**src/rtl/gcd_sched.sv**
```systemverilog
// Round-robin scheduler that shares one GCD core among NREQ requesters.
// Grants one request at a time, launches the core, and returns the result or a timeout error.
module gcd_sched #(
  parameter int unsigned NREQ    = 4,
  parameter int unsigned W       = 32,
  parameter int unsigned TIMEOUT = 256
) (
  input  logic                         clk_i,
  input  logic                         rst_ni,
  input  logic [NREQ-1:0]              req_valid_i,
  input  logic [NREQ*W-1:0]            req_a_i,
  input  logic [NREQ*W-1:0]            req_b_i,
  output logic [NREQ-1:0]              req_ready_o,
  output logic                         rsp_valid_o,
  output logic [$clog2(NREQ)-1:0]      rsp_id_o,
  output logic [W-1:0]                 rsp_result_o,
  output logic                         rsp_err_o,
  output logic                         gcd_start_o,
  output logic [W-1:0]                 gcd_a_o,
  output logic [W-1:0]                 gcd_b_o,
  input  logic                         gcd_busy_i,
  input  logic                         gcd_valid_i,
  input  logic [W-1:0]                 gcd_result_i
);

  localparam int unsigned IdW  = $clog2(NREQ);
  localparam int unsigned CntW = $clog2(TIMEOUT);
  localparam logic [CntW-1:0] CntLast = CntW'(TIMEOUT - 1);

  typedef enum logic [1:0] {StIdle, StIssue, StWait, StResp} state_e;

  state_e          state_q, state_d;
  logic [IdW-1:0]  last_q, last_d;
  logic [IdW-1:0]  id_q, id_d;
  logic [W-1:0]    op_a_q, op_a_d;
  logic [W-1:0]    op_b_q, op_b_d;
  logic [W-1:0]    result_q, result_d;
  logic            err_q, err_d;
  logic [CntW-1:0] cnt_q, cnt_d;

  logic            w_grant_vld;
  logic [IdW-1:0]  w_grant_idx;
  logic [IdW-1:0]  w_cand;
  logic            w_unused;

  // The core's busy flag carries no information the scheduler needs.
  assign w_unused = gcd_busy_i;

  assign gcd_a_o = op_a_q;
  assign gcd_b_o = op_b_q;

  // Round-robin search starting just after the last requester served.
  always_comb begin
    w_grant_vld = 1'b0;
    w_grant_idx = '0;
    w_cand      = '0;
    for (int unsigned i = 1; i <= NREQ; i++) begin
      w_cand = IdW'((32'(last_q) + i) % NREQ);
      if (!w_grant_vld && req_valid_i[w_cand]) begin
        w_grant_vld = 1'b1;
        w_grant_idx = w_cand;
      end
    end
  end

  always_comb begin
    state_d      = state_q;
    last_d       = last_q;
    id_d         = id_q;
    op_a_d       = op_a_q;
    op_b_d       = op_b_q;
    result_d     = result_q;
    err_d        = err_q;
    cnt_d        = cnt_q;
    req_ready_o  = '0;
    gcd_start_o  = 1'b0;
    rsp_valid_o  = 1'b0;
    rsp_id_o     = '0;
    rsp_result_o = '0;
    rsp_err_o    = 1'b0;

    case (state_q)
      StIdle: begin
        // Ready is combinational, so hold it off while reset is still asserted.
        if (w_grant_vld && rst_ni) begin
          req_ready_o[w_grant_idx] = 1'b1;
          op_a_d  = req_a_i[32'(w_grant_idx) * W +: W];
          op_b_d  = req_b_i[32'(w_grant_idx) * W +: W];
          id_d    = w_grant_idx;
          state_d = StIssue;
        end
      end
      StIssue: begin
        gcd_start_o = 1'b1;
        cnt_d       = '0;
        state_d     = StWait;
      end
      StWait: begin
        if (gcd_valid_i) begin
          result_d = gcd_result_i;
          err_d    = 1'b0;
          state_d  = StResp;
        end else if (cnt_q == CntLast) begin
          result_d = '0;
          err_d    = 1'b1;
          state_d  = StResp;
        end else if (cnt_q != '1) begin
          cnt_d = cnt_q + CntW'(1);
        end
      end
      StResp: begin
        rsp_valid_o  = 1'b1;
        rsp_id_o     = id_q;
        rsp_result_o = result_q;
        rsp_err_o    = err_q;
        last_d       = id_q;
        state_d      = StIdle;
      end
      default: begin
        state_d = StIdle;
      end
    endcase
  end

  always_ff @(posedge clk_i or negedge rst_ni) begin
    if (!rst_ni) begin
      state_q  <= StIdle;
      last_q   <= IdW'(NREQ - 1);
      id_q     <= '0;
      op_a_q   <= '0;
      op_b_q   <= '0;
      result_q <= '0;
      err_q    <= 1'b0;
      cnt_q    <= '0;
    end else begin
      state_q  <= state_d;
      last_q   <= last_d;
      id_q     <= id_d;
      op_a_q   <= op_a_d;
      op_b_q   <= op_b_d;
      result_q <= result_d;
      err_q    <= err_d;
      cnt_q    <= cnt_d;
    end
  end

endmodule

```
**config.mk**
```make
export PLATFORM = ihp-sg13g2
export DESIGN_NAME = gcd_sched
export DESIGN_NICKNAME = d
export VERILOG_FILES = /design/src/rtl/gcd_sched.sv
export SDC_FILE = /design/constraint.sdc
export NUM_CORES = 1
export LEC_CHECK = 0
export ABC_AREA = 1
export ABC_CLOCK_PERIOD_IN_PS = 3600
export BUFFER_PORTS_ARGS = -buffer_cell sg13g2_buf_2
export CORE_ASPECT_RATIO = 1.1
export CORE_UTILIZATION = 53
export CTS_BUF_LIST = sg13g2_buf_4
export DETAILED_ROUTE_END_ITERATION = 7
export PLACE_DENSITY = 0.9
export SYNTH_ARGS = -nofsm -noshare
export SYNTH_HDL_FRONTEND = slang
export SYNTH_SLANG_ARGS = --single-unit
export TNS_END_PERCENT = 1
```
**constraint.sdc**
```tcl
create_clock -name clk_i -period 3.6 [get_ports clk_i]
set_clock_uncertainty 0.2 [all_clocks]
set_input_delay 0.72 -clock clk_i [delete_from_list [all_inputs] [get_ports clk_i]]
set_output_delay 0.72 -clock clk_i [all_outputs]
set_load 0.01 [all_outputs]
```
==> results of run 1 <==
routing by layer:
metal   up-vias  global-route usage
Metal5        -                   0
Metal4        0            0.000363
Metal2     3602               0.311
Metal1     4178                   -
Metal3      241               0.203
flip-flops by register name, summed over array words and instances, names as in the netlist:
name      cells
cnt_q         8
err_q         1
gcd_a_o      32
gcd_b_o      32
id_q          2
last_q        2
result_q     32
state_q       2
kinds of logic after synthesis:
logic type,share of synthesized area
flip-flops,0.413
AND/OR/NAND/NOR,0.420
AO/OA/AOI/OAI,0.0638
buffers and inverters,0.101
XOR/XNOR,0.00220
worst paths after layout:
path	from	endpoint	slack, ns	depth (start not counted)
max in group asynchronous	rst_ni	result_q[22]	1.80	5
min in group asynchronous	rst_ni	id_q[1]	0.48	1
worst max register to register	last_q[0]	gcd_b_o[26]	1.00	18
worst max-delay path	req_valid_i[2]	req_ready_o[1]	0.80	11
worst min-delay path	result_q[4]	result_q[4]	0.09	2
worst min register to register	result_q[4]	result_q[4]	0.09	2
Yosys cell counts:
cell      number
a21o_1         1
a21oi_1       50
a22oi_1        1
buf_1         19
buf_16         1
buf_2         18
buf_4         20
buf_8         15
dfrbpq_1     111
inv_1         58
inv_2          2
inv_4          1
nand2_1      131
nand2_2       12
nand2b_1      26
nand3_1      202
nand3b_1       1
nand4_1        2
nor2_1       117
nor2_2         7
nor2b_1      132
nor2b_2       16
nor3_1         2
o21ai_1       40
xnor2_1        1
xor2_1         1
power groups by stage:
stage / registers, mW / clock network [mW] / logic, mW
5_1_grt: 2.71 / 0.466 / 4.14
3_3_place_gp: 2.67 / 0 / 3.58
4_1_cts: 2.67 / 0.430 / 3.71
6_report: 2.67 / 0.417 / 3.74
2_1_floorplan: 2.70 / 0 / 2.87
3_5_place_dp: 2.69 / 0 / 3.71
area by class of cell:
| cell class | instances | share of cell area |
|---|---|---|
| timing repair buffer | 516 | 0.265 |
| clock buffer | 17 | 0.0146 |
| inverter | 61 | 0.0202 |
| multi-input combinational | 742 | 0.379 |
| clock inverter | 1 | 0.000322 |
| sequential | 111 | 0.322 |
worst reg2reg max path: cells and delay by family (launching register included):
kind	cells	stage delay, ns
buf+inv	7	1.19
flops	1	0.25
simple gates	11	0.84
layout by cell type (no fill, tap or decap), types with 7 or more instances in the layout:
master    Yosys  routed
buf_4        20      17
o21ai_1      40      40
buf_1        19     115
nand2b_1     26      26
a21oi_1      50      50
nor2b_2      16      16
nor2b_1     132     132
buf_2        18     401
nand2_1     131     131
dfrbpq_1    111     111
nor2_1      117     117
inv_1        58      59
nand2_2      12      12
nor2_2        7       7
nand3_1     202     202
through the flow:
step	cells	area (um2)	worst slack [ns]	power, mW
CTS	1448	16900	0.780	6.82
global route	1448	16900	0.633	7.31
global placement	1430	16600	0.767	6.25
detailed placement	1430	16600	0.659	6.40
finish	1448	16900	0.801	6.83
floorplan	987	13200	1.14	5.57
==> reports/qor.csv, run 1 <==
stage,metric,value,unit
outcome,status,"finished, violations left",
outcome,violations,max-fanout violations,
cts,cts_tree,done,
cts,htreeDepth,4,
cts,cts-root-buf,buf_4,
grt,track_usage,0.126,
power_and_ir_drop,p_seq_frac,0.391,
timing,drv_fanout,1,
timing,report.final.setup_viol,0,
grt,antenna_found_initial,0,
power_and_ir_drop,ir_worst_vdd,7.92,mV
setup_path,critPathMaxFanout,8,
floorplanning,die_h,200,um
yosys,syn_area_per_cell,13.3,um2
grt,grt_pass1_wl,53400,um
yosys,syn_area,0.0132,mm2
final_layout,multi_input_area,0.00640,mm2
power_and_ir_drop,p_switching,2.71,mW
detailed_routing,metal3_length,17000,um
setup_path,end_kind,output pin,
setup_path,cp.arrival,1.88,ns
floorplanning,io_pins,401,
setup_path,path_cells,"buf_2, inv_1, nand2_1, nand2_2, nor2_1, o21ai_1, nand2_1, nor2b_2, nand2_2, nor2_1, buf_2",
timing,grt_setup_unrepaired,no,
detailed_routing,drtIter0Drc,412,
yosys,synth-seq-area-share,0.413,
setup_path,crit_type,in -> out,
cts,cts_buffers,17,
yosys,synth_top_cell_by_area,dfrbpq_1,
timing,whs,0.0918,ns
cts,clk_pin_slew,0.05,ns
detailed_routing,dr.pass1.iters,4,
yosys,syn_inst,987,
final_layout,diodes,0,
final_layout,syn_to_final_growth,28.4,%
job,cap_violations,0,
setup_path,cp.required,2.68,ns
timing,finalHoldViolCount,0,
floorplanning,start_util,0.541,
yosys,synthTopCellsByArea,"dfrbpq_1 41%, nand3_1 14%, nor2b_1 9.1%",
detailed_routing,wl_metal4,1350,um
timing,tns,0,ns
floorplanning,die_w,185,um
yosys,yosysWarnings,1,
final_layout,regArea,0.00544,mm2
detailed_routing,vias,8021,
final_layout,fin_nets,1745,
power_and_ir_drop,p_int,4.12,mW
setup_path,cpPeakStageDelay,0.24,ns
grt,grt_pass1_vias,7755,
placement,io_buffers,399,
power_and_ir_drop,combPwrFrac,0.548,
detailed_routing,post_drt_via_cell_ratio,5.54,
grt,grt_max_degree,17,
detailed_routing,top_layer,Metal4,
placement,gp_congestion,0.601,
cts,ctsResizeCount,0,
yosys,synthesis.nets,1283,
cts,clock-sinks,111,
cts,cts_setup_buffers,0,
power_and_ir_drop,power_frac_clock,0.061,
grt,grt_overflow,0,
final_layout,fillerInstances,1252,
floorplanning,rows,43,
detailed_routing,drt-metal2-wl,18500,um
detailed_routing,drc,0,
final_layout,drive_above_1_share,0.315,
power_and_ir_drop,switching_share,0.397,
placement,detailed_place_hpwl,31800,um
detailed_routing,drtAntennaViolNets,0,
detailed_routing,totalWireLength,36900,um
yosys,synth.top_cell.area_share,0.413,
detailed_routing,wl_per_cell,25.5,um
setup_path,critPathBufInv,3,
yosys,synth_cell_types,26,
floorplanning,die_area,0.0371,mm2
timing,worstMarginPinSlew,0.326,ns
final_layout,finalCoreUtilization,0.694,
yosys,synth-seq-cells,111,
timing,maxSlewViolCount,0,
power_and_ir_drop,power.density,404,mW/mm2
floorplanning,core_area,0.0243,mm2
timing,max_freq,357,MHz
setup_path,slowest_stage,nand2_2,
timing,fin_crit_sh,0.777,
timing,min_period,2.80,ns
timing,maxSlewHeadroom,0.870,
worst_hold_path,hold_class,reg -> reg,
cts,clockBufferDepth,2,
setup_path,cp-start-kind,input pin,
floorplanning,nWellTaps,0,
setup_path,critPathTopFamily,simple AND/OR/NAND/NOR gates,
cts,postCtsHoldBufs,0,
cts,clock_latency,0.29,ns
power_and_ir_drop,leakage,570,nW
(Power assumes the default switching activity.)
==> run 2, diff against run 1 <==
ABC_AREA = 0   (was 1)
ABC_CLOCK_PERIOD_IN_PS = 2700   (was 3600)
CORE_UTILIZATION = 49   (was 53)
PLACE_DENSITY = 0.85   (was 0.9)
clock period = 2.7 ns   (was 3.6 ns; I/O delays follow)
==> run 2 against run 1 <==
Against the previous run: the run still ends with max-fanout violations unresolved; non-clock buffer count is 3 lower; critical path depth shrank 3; count of clock-buffer cells in the layout unchanged; clock power increased by 41%; sequential share of layout area rose by 0.44 points; power up 0.86%; combinational power decreased by 24%; sequential cell count stayed put; register-to-register slack worse by 0.37 ns; final cell count fell by 12%; die area grew 5.4%; synthesized cell count decreased by 17%; critical endpoint is now req_ready_o[3].
==> reports/qor.csv, run 2 <==
stage,metric,value,unit,change
floorplanning,die_h,206,um,+2.7%
timing,drv_fanout,1,,unchanged
outcome,violations,max-fanout violations,,
yosys,yosysMostFrequentCell,dfrbpq_1,,
grt,track_usage,0.126,,-0.000155
timing,whs,0.0911,ns,-0.000746 ns
detailed_routing,drtAntennaViolNets,0,,unchanged
timing,maxSlewHeadroom,0.823,,-0.0474
yosys,synth.top_cell.area_share,0.419,,+0.00595
floorplanning,nWellTaps,0,,unchanged
detailed_routing,dr.pass1.iters,5,,+1
detailed_routing,drtIter0Drc,534,,+30%
final_layout,multi_input_area,0.00590,mm2,-7.7%
cts,clockBufferDepth,2,,unchanged
grt,grt_max_degree,17,,unchanged
yosys,syn_area,0.0130,mm2,-1.4%
setup_path,cpMostUsedCell,buf_2,,
timing,finalHoldViolCount,0,,unchanged
detailed_routing,wl_per_cell,29.8,um,+17%
timing,fin_crit_sh,0.869,,
detailed_routing,post_drt_via_cell_ratio,5.99,,+8.1%
yosys,synth-seq-cells,111,,unchanged
cts,clk_pin_slew,0.05,ns,about the same
setup_path,cpPeakStageDelay,0.23,ns,about the same
cts,postCtsHoldBufs,0,,unchanged
final_layout,layout_common_cells,"408 x buf_2, 111 x inv_1, 111 x dfrbpq_1",,
placement,detailed_place_hpwl,32300,um,+1.4%
timing,maxSlewViolCount,0,,unchanged
yosys,syn_area_per_cell,15.8,um2,+18%
cts,cts_buffers,17,,unchanged
floorplanning,rows,44,,+2.3%
setup_path,critPathMaxFanout,8,,unchanged
power_and_ir_drop,ir_worst_vdd,7.99,mV,+0.87%
final_layout,finalCoreUtilization,0.649,,-0.0457
grt,grt_overflow,0,,unchanged
setup_path,slowest_stage,a21o_1,,
timing,grt_setup_unrepaired,no,,
placement,gp_congestion,0.628,,+4.3%
detailed_routing,totalWireLength,38000,um,+3.0%
detailed_routing,metal3_length,16300,um,-4.6%
setup_path,cp-start-kind,input pin,,
grt,grt_pass1_vias,7847,,+1.2%
yosys,synth_top_cell_by_area,dfrbpq_1,,
final_layout,final_common_cell,buf_2,,
timing,max_freq,426,MHz,
power_and_ir_drop,leakage,662,nW,+16%
cts,htreeDepth,4,,unchanged
worst_hold_path,hold_class,reg -> reg,,
grt,grt_pass1_wl,56200,um,+5.2%
timing,tns,0,ns,unchanged
yosys,synthTopCellsByArea,"dfrbpq_1 42%, mux2_1 9.1%, a22oi_1 8.3%",,
worst_hold_path,hold_path_depth,2,,unchanged
timing,worstMarginPinSlew,0.444,ns,+0.119 ns
final_layout,diodes,0,,unchanged
cts,cts_setup_buffers,0,,unchanged
outcome,status,"finished, violations left",,
worst_hold_path,hp-start,id_q[0],,
setup_path,path_depth,8,,-3
timing,report.final.setup_viol,0,,unchanged
power_and_ir_drop,power.density,413,mW/mm2,+2.2%
floorplanning,start_util,0.505,,-0.0358
yosys,yosysWarnings,1,,unchanged
yosys,synth_cell_types,31,,+19%
placement,io_buffers,399,,unchanged
detailed_routing,drt-metal2-wl,19600,um,+6.4%
setup_path,crit_start,req_valid_i[1],,
floorplanning,die_area,0.0391,mm2,+5.4%
final_layout,fillerInstances,1387,,+11%
cts,cts_tree,done,,
cts,clock-sinks,111,,unchanged
setup_path,r2r_start,last_q[0],,
setup_path,cp.required,1.96,ns,-0.72 ns
detailed_routing,wl_metal4,2050,um,+51%
setup_path,path_cells,"buf_2, buf_1, buf_2, nor2_1, nor3_1, a21o_1, and3_1, buf_2",,
yosys,synthesis.nets,1118,,-13%
yosys,synth-seq-area-share,0.419,,+0.00595
job,cap_violations,0,,unchanged
timing,min_period,2.34,ns,
final_layout,fin_nets,1571,,-10%
cts,clock_latency,0.30,ns,about the same
yosys,synthFlopType,dfrbpq_1,,
setup_path,critPathBufInv,4,,+1
yosys,synth_common_cells,"111 x dfrbpq_1, 110 x inv_1, 99 x a22oi_1, 75 x and2_1, 68 x nand2_1",,
yosys,syn_inst,822,,-17%
floorplanning,core_area,0.0257,mm2,+5.6%
setup_path,worstRegToRegCells,9,,-9
setup_path,end_kind,output pin,,
floorplanning,die_w,190,um,+2.7%
cts,ctsResizeCount,0,,unchanged
final_layout,regArea,0.00544,mm2,unchanged
setup_path,crit_type,in -> out,,
cts,cts-root-buf,buf_4,,
setup_path,cp.arrival,1.60,ns,-0.28 ns
detailed_routing,vias,7631,,-4.9%
floorplanning,io_pins,401,,unchanged
power_and_ir_drop,total_power,6.89,mW,+0.86%
final_layout,drive_above_1_share,0.359,,+0.0438
setup_path,critPathTopFamily,buffers and inverters,,
final_layout,syn_to_final_growth,28.4,%,about the same
grt,antenna_found_initial,0,,unchanged
detailed_routing,drc,0,,unchanged
[run 2: where the power goes]
part	total [mW]	internal, mW	switching [mW]
clock network	0.587	0.232	0.354
logic	2.83	1.26	1.56
registers	3.48	3.23	0.250
[run 2: cells by family after synthesis]
| kind of cell | synth area share |
|---|---|
| AO/OA/AOI/OAI | 0.210 |
| flip-flops | 0.419 |
| multiplexers | 0.0909 |
| XOR/XNOR | 0.00112 |
| AND/OR/NAND/NOR | 0.153 |
| buffers and inverters | 0.127 |
[run 2: area by class of cell]
type | instances | share of cell area
inverters | 110 | 0.0359
clock inverters | 1 | 0.000326
repair buffers | 513 | 0.269
flip-flops and latches | 111 | 0.326
multi-input cells | 522 | 0.354
clock buffers | 17 | 0.0148
[run 2: layer usage]
layer	part of all wire	vias to the layer above	global-route usage
Metal4	0.054	2	0.00732
Metal3	0.43	237	0.193
Metal1	-	3874	-
Metal2	0.52	3518	0.319
Metal5	0.00024	-	0
[run 2: worst paths after layout]
kind	endpoint	slack, ns
hold / removal	id_q[0]	0.09
setup / recovery	req_ready_o[3]	0.36
hold reg to reg	id_q[0]	0.09
max in group asynchronous	result_q[10]	0.81
min in group asynchronous	gcd_b_o[21]	0.44
setup reg to reg	gcd_b_o[1]	0.63
[run 2: metrics by stage]
step / setup WS (ns) / cells / instance area [um2]
final: 0.355 / 1274 / 16700
after floorplan: 0.641 / 822 / 13000
after CTS: 0.348 / 1274 / 16700
after detailed placement: 0.353 / 1256 / 16400
after global placement: 0.380 / 1256 / 16400
after global routing: 0.244 / 1274 / 16700
[run 2: worst min-delay path, delay by kind of cell, from the launching register on]
family | cells | cell delay, ns
flip-flops | 1 | 0.19
AND/OR/NAND/NOR | 1 | 0.04
AO/OA/AOI/OAI | 1 | 0.04
==> run 3, diff against run 2 <==
ABC_CLOCK_PERIOD_IN_PS = 2820   (was 2700)
CORE_UTILIZATION = 53   (was 49)
PLACE_DENSITY = 0.91   (was 0.85)
clock period = 2.82 ns   (was 2.7 ns; I/O delays follow)
==> run 3 against run 2 <==
Against the previous run: the run still ends with max-fanout violations unresolved; worst hold slack got worse by 0.0034 ns; utilization rose by 4.0 points; clock power fell by 4.6%; worst setup slack improved by 0.041 ns; routed wire length fell by 0.25%; register-to-register slack improved by 0.12 ns; via count rose by 1.6%; count of clock-buffer cells in the layout did not move.
==> reports/qor.csv, run 3 (synthesized netlist as in run 2, its figures left out) <==
stage,metric,value,unit,change
detailed_routing,totalWireLength,37900,um,-0.25%
placement,placed_cell_area,0.0164,mm2,-0.12%
floorplanning,nWellTaps,0,,unchanged
final_layout,diodes,0,,unchanged
final_layout,drive_above_1_share,0.353,,-0.00522
timing,min_period,2.42,ns,
worst_hold_path,hp-start,id_q[0],,
cts,cts_tree,done,,
outcome,violations,max-fanout violations,,
placement,io_buffers,399,,unchanged
power_and_ir_drop,power.density,396,mW/mm2,-4.1%
floorplanning,io_pins,401,,unchanged
worst_hold_path,hold_class,reg -> reg,,
timing,tns,0,ns,unchanged
detailed_routing,drc,0,,unchanged
job,cap_violations,0,,unchanged
setup_path,worstRegToRegCells,8,,-1
cts,cts_buffers,17,,unchanged
timing,maxSlewViolCount,0,,unchanged
detailed_routing,wl_per_cell,29.7,um,-0.17%
outcome,status,"finished, violations left",,
cts,htreeDepth,4,,unchanged
setup_path,r2r_end,gcd_b_o[18],,
power_and_ir_drop,power_frac_clock,0.085,,about the same
cts,clockBufferDepth,2,,unchanged
power_and_ir_drop,combPwrFrac,0.411,,about the same
power_and_ir_drop,p_switching,2.08,mW,-4.0%
timing,drv_fanout,1,,unchanged
final_layout,fin_area,0.0167,mm2,-0.12%
cts,clock-sinks,111,,unchanged
cts,cts-root-buf,buf_4,,
cts,clk_pin_slew,0.05,ns,about the same
worst_hold_path,hold_path_depth,2,,unchanged
detailed_routing,drt-metal2-wl,19700,um,+0.28%
timing,grt_setup_unrepaired,no,,
floorplanning,start_util,0.537,,+0.0318
detailed_routing,vias,7750,,+1.6%
grt,grt_pass1_wl,55600,um,-1.1%
final_layout,layout_common_cells,"401 x buf_2, 111 x inv_1, 111 x dfrbpq_1",,
grt,grt_max_degree,17,,unchanged
detailed_routing,drtAntennaViolNets,0,,unchanged
cts,postCtsHoldBufs,0,,unchanged
setup_path,end_kind,output pin,,
setup_path,cp.required,2.06,ns,+0.10 ns
power_and_ir_drop,switching_share,0.315,,+0.000801
detailed_routing,drtIter0Drc,686,,+28%
detailed_routing,dr.pass1.iters,5,,unchanged
power_and_ir_drop,ir_worst_vdd,7.49,mV,-6.2%
setup_path,crit_type,in -> out,,
timing,fin_crit_sh,0.859,,
setup_path,cp-start-kind,input pin,,
detailed_routing,wl_metal4,2220,um,+8.7%
floorplanning,rows,43,,-2.3%
timing,report.final.setup_viol,0,,unchanged
grt,antenna_found_initial,0,,unchanged
floorplanning,die_h,199,um,-3.2%
detailed_routing,metal3_length,15900,um,-2.0%
setup_path,r2r_start,last_q[0],,
setup_path,critPathMaxFanout,6,,-2
setup_path,cp.arrival,1.66,ns,+0.06 ns
floorplanning,die_w,184,um,-3.1%
timing,worstMarginPinSlew,0.548,ns,+0.103 ns
setup_path,reg2reg_setup_slack,0.75,ns,+0.12 ns
power_and_ir_drop,leakage,584,nW,-12%
grt,track_usage,0.133,,+0.00693
final_layout,final_common_cell,buf_2,,
worst_hold_path,hold_end,id_q[0],,
timing,maxSlewHeadroom,0.781,,-0.0413
final_layout,fin_nets,1570,,-0.064%
timing,max_freq,413,MHz,
cts,ctsResizeCount,0,,unchanged
cts,cts_setup_buffers,0,,unchanged
floorplanning,die_area,0.0367,mm2,-6.2%
floorplanning,core_area,0.0242,mm2,-5.9%
final_layout,syn_to_final_growth,28.3,%,
power_and_ir_drop,p_seq_frac,0.504,,about the same
placement,gp_congestion,0.606,,-3.5%
timing,finalHoldViolCount,0,,unchanged
power_and_ir_drop,p_int,4.52,mW,-4.4%
placement,detailed_place_hpwl,32000,um,-0.87%
grt,grt_overflow,0,,unchanged
grt,grt_pass1_vias,7850,,+0.038%
cts,clock_latency,0.30,ns,about the same
detailed_routing,post_drt_via_cell_ratio,6.09,,+1.6%
-- run 3: changes by cell type in the layout (fill, tap and decap cells not counted) --
cell,delta
buf_1,+6
buf_2,-7
-- run 3: worst max-delay path by stage --
stage	startpoint	end	slack [ns]	cells past startpoint
floorplan	req_valid_i[0]	req_ready_o[2]	0.71	7
CTS	req_valid_i[3]	req_ready_o[2]	0.40	7
detailed placement	req_valid_i[3]	req_ready_o[2]	0.40	7
global route	req_valid_i[3]	req_ready_o[2]	0.30	7
finish	req_valid_i[3]	req_ready_o[2]	0.40	7
global placement	req_valid_i[3]	req_ready_o[2]	0.45	7
-- run 3: through the flow --
stage / total power, mW / util / hold WS (ns) / worst slack [ns] / cells
floorplan: 5.18 / - / 0.0616 / 0.713 / 822
global placement: 5.94 / 0.678 / 0.0713 / 0.447 / 1255
detailed placement: 6.05 / 0.678 / 0.0766 / 0.403 / 1255
CTS: 6.60 / 0.689 / 0.0921 / 0.402 / 1273
global route: 6.97 / 0.689 / 0.103 / 0.296 / 1273
finish: 6.60 / 0.689 / 0.0877 / 0.396 / 1273
-- run 3: cell type report --
class / count / area (um2)
clock inverters: 1 / 5.44
repair buffers: 512 / 4460
inverters: 110 / 599
multi-input cells: 522 / 5900
fillers: 1177 / 7530
clock buffers: 17 / 247
flip-flops and latches: 111 / 5440
-- run 3: critical path, cell delays in order --
cell and delay [ns]:
buf_2 0.07, buf_1 0.13, a21oi_1 0.15, a221oi_1 0.27, buf_1 0.22, and3_1 0.16
buf_2 0.09
-- run 3: power by group through the flow --
stage	Clock [mW]	Combinational, mW	Sequential [mW]
final	0.560	2.71	3.33
after detailed placement	0	2.69	3.35
after floorplan	0	1.80	3.38
after global routing	0.629	2.96	3.37
after global placement	0	2.61	3.34
after CTS	0.577	2.70	3.33
-- run 3: metal layers --
metal	up-vias	part of all wire	global-route usage
Metal5	-	0.000079	0
Metal4	2	0.059	0.0105
Metal3	314	0.42	0.197
Metal2	3549	0.52	0.340
Metal1	3885	-	-
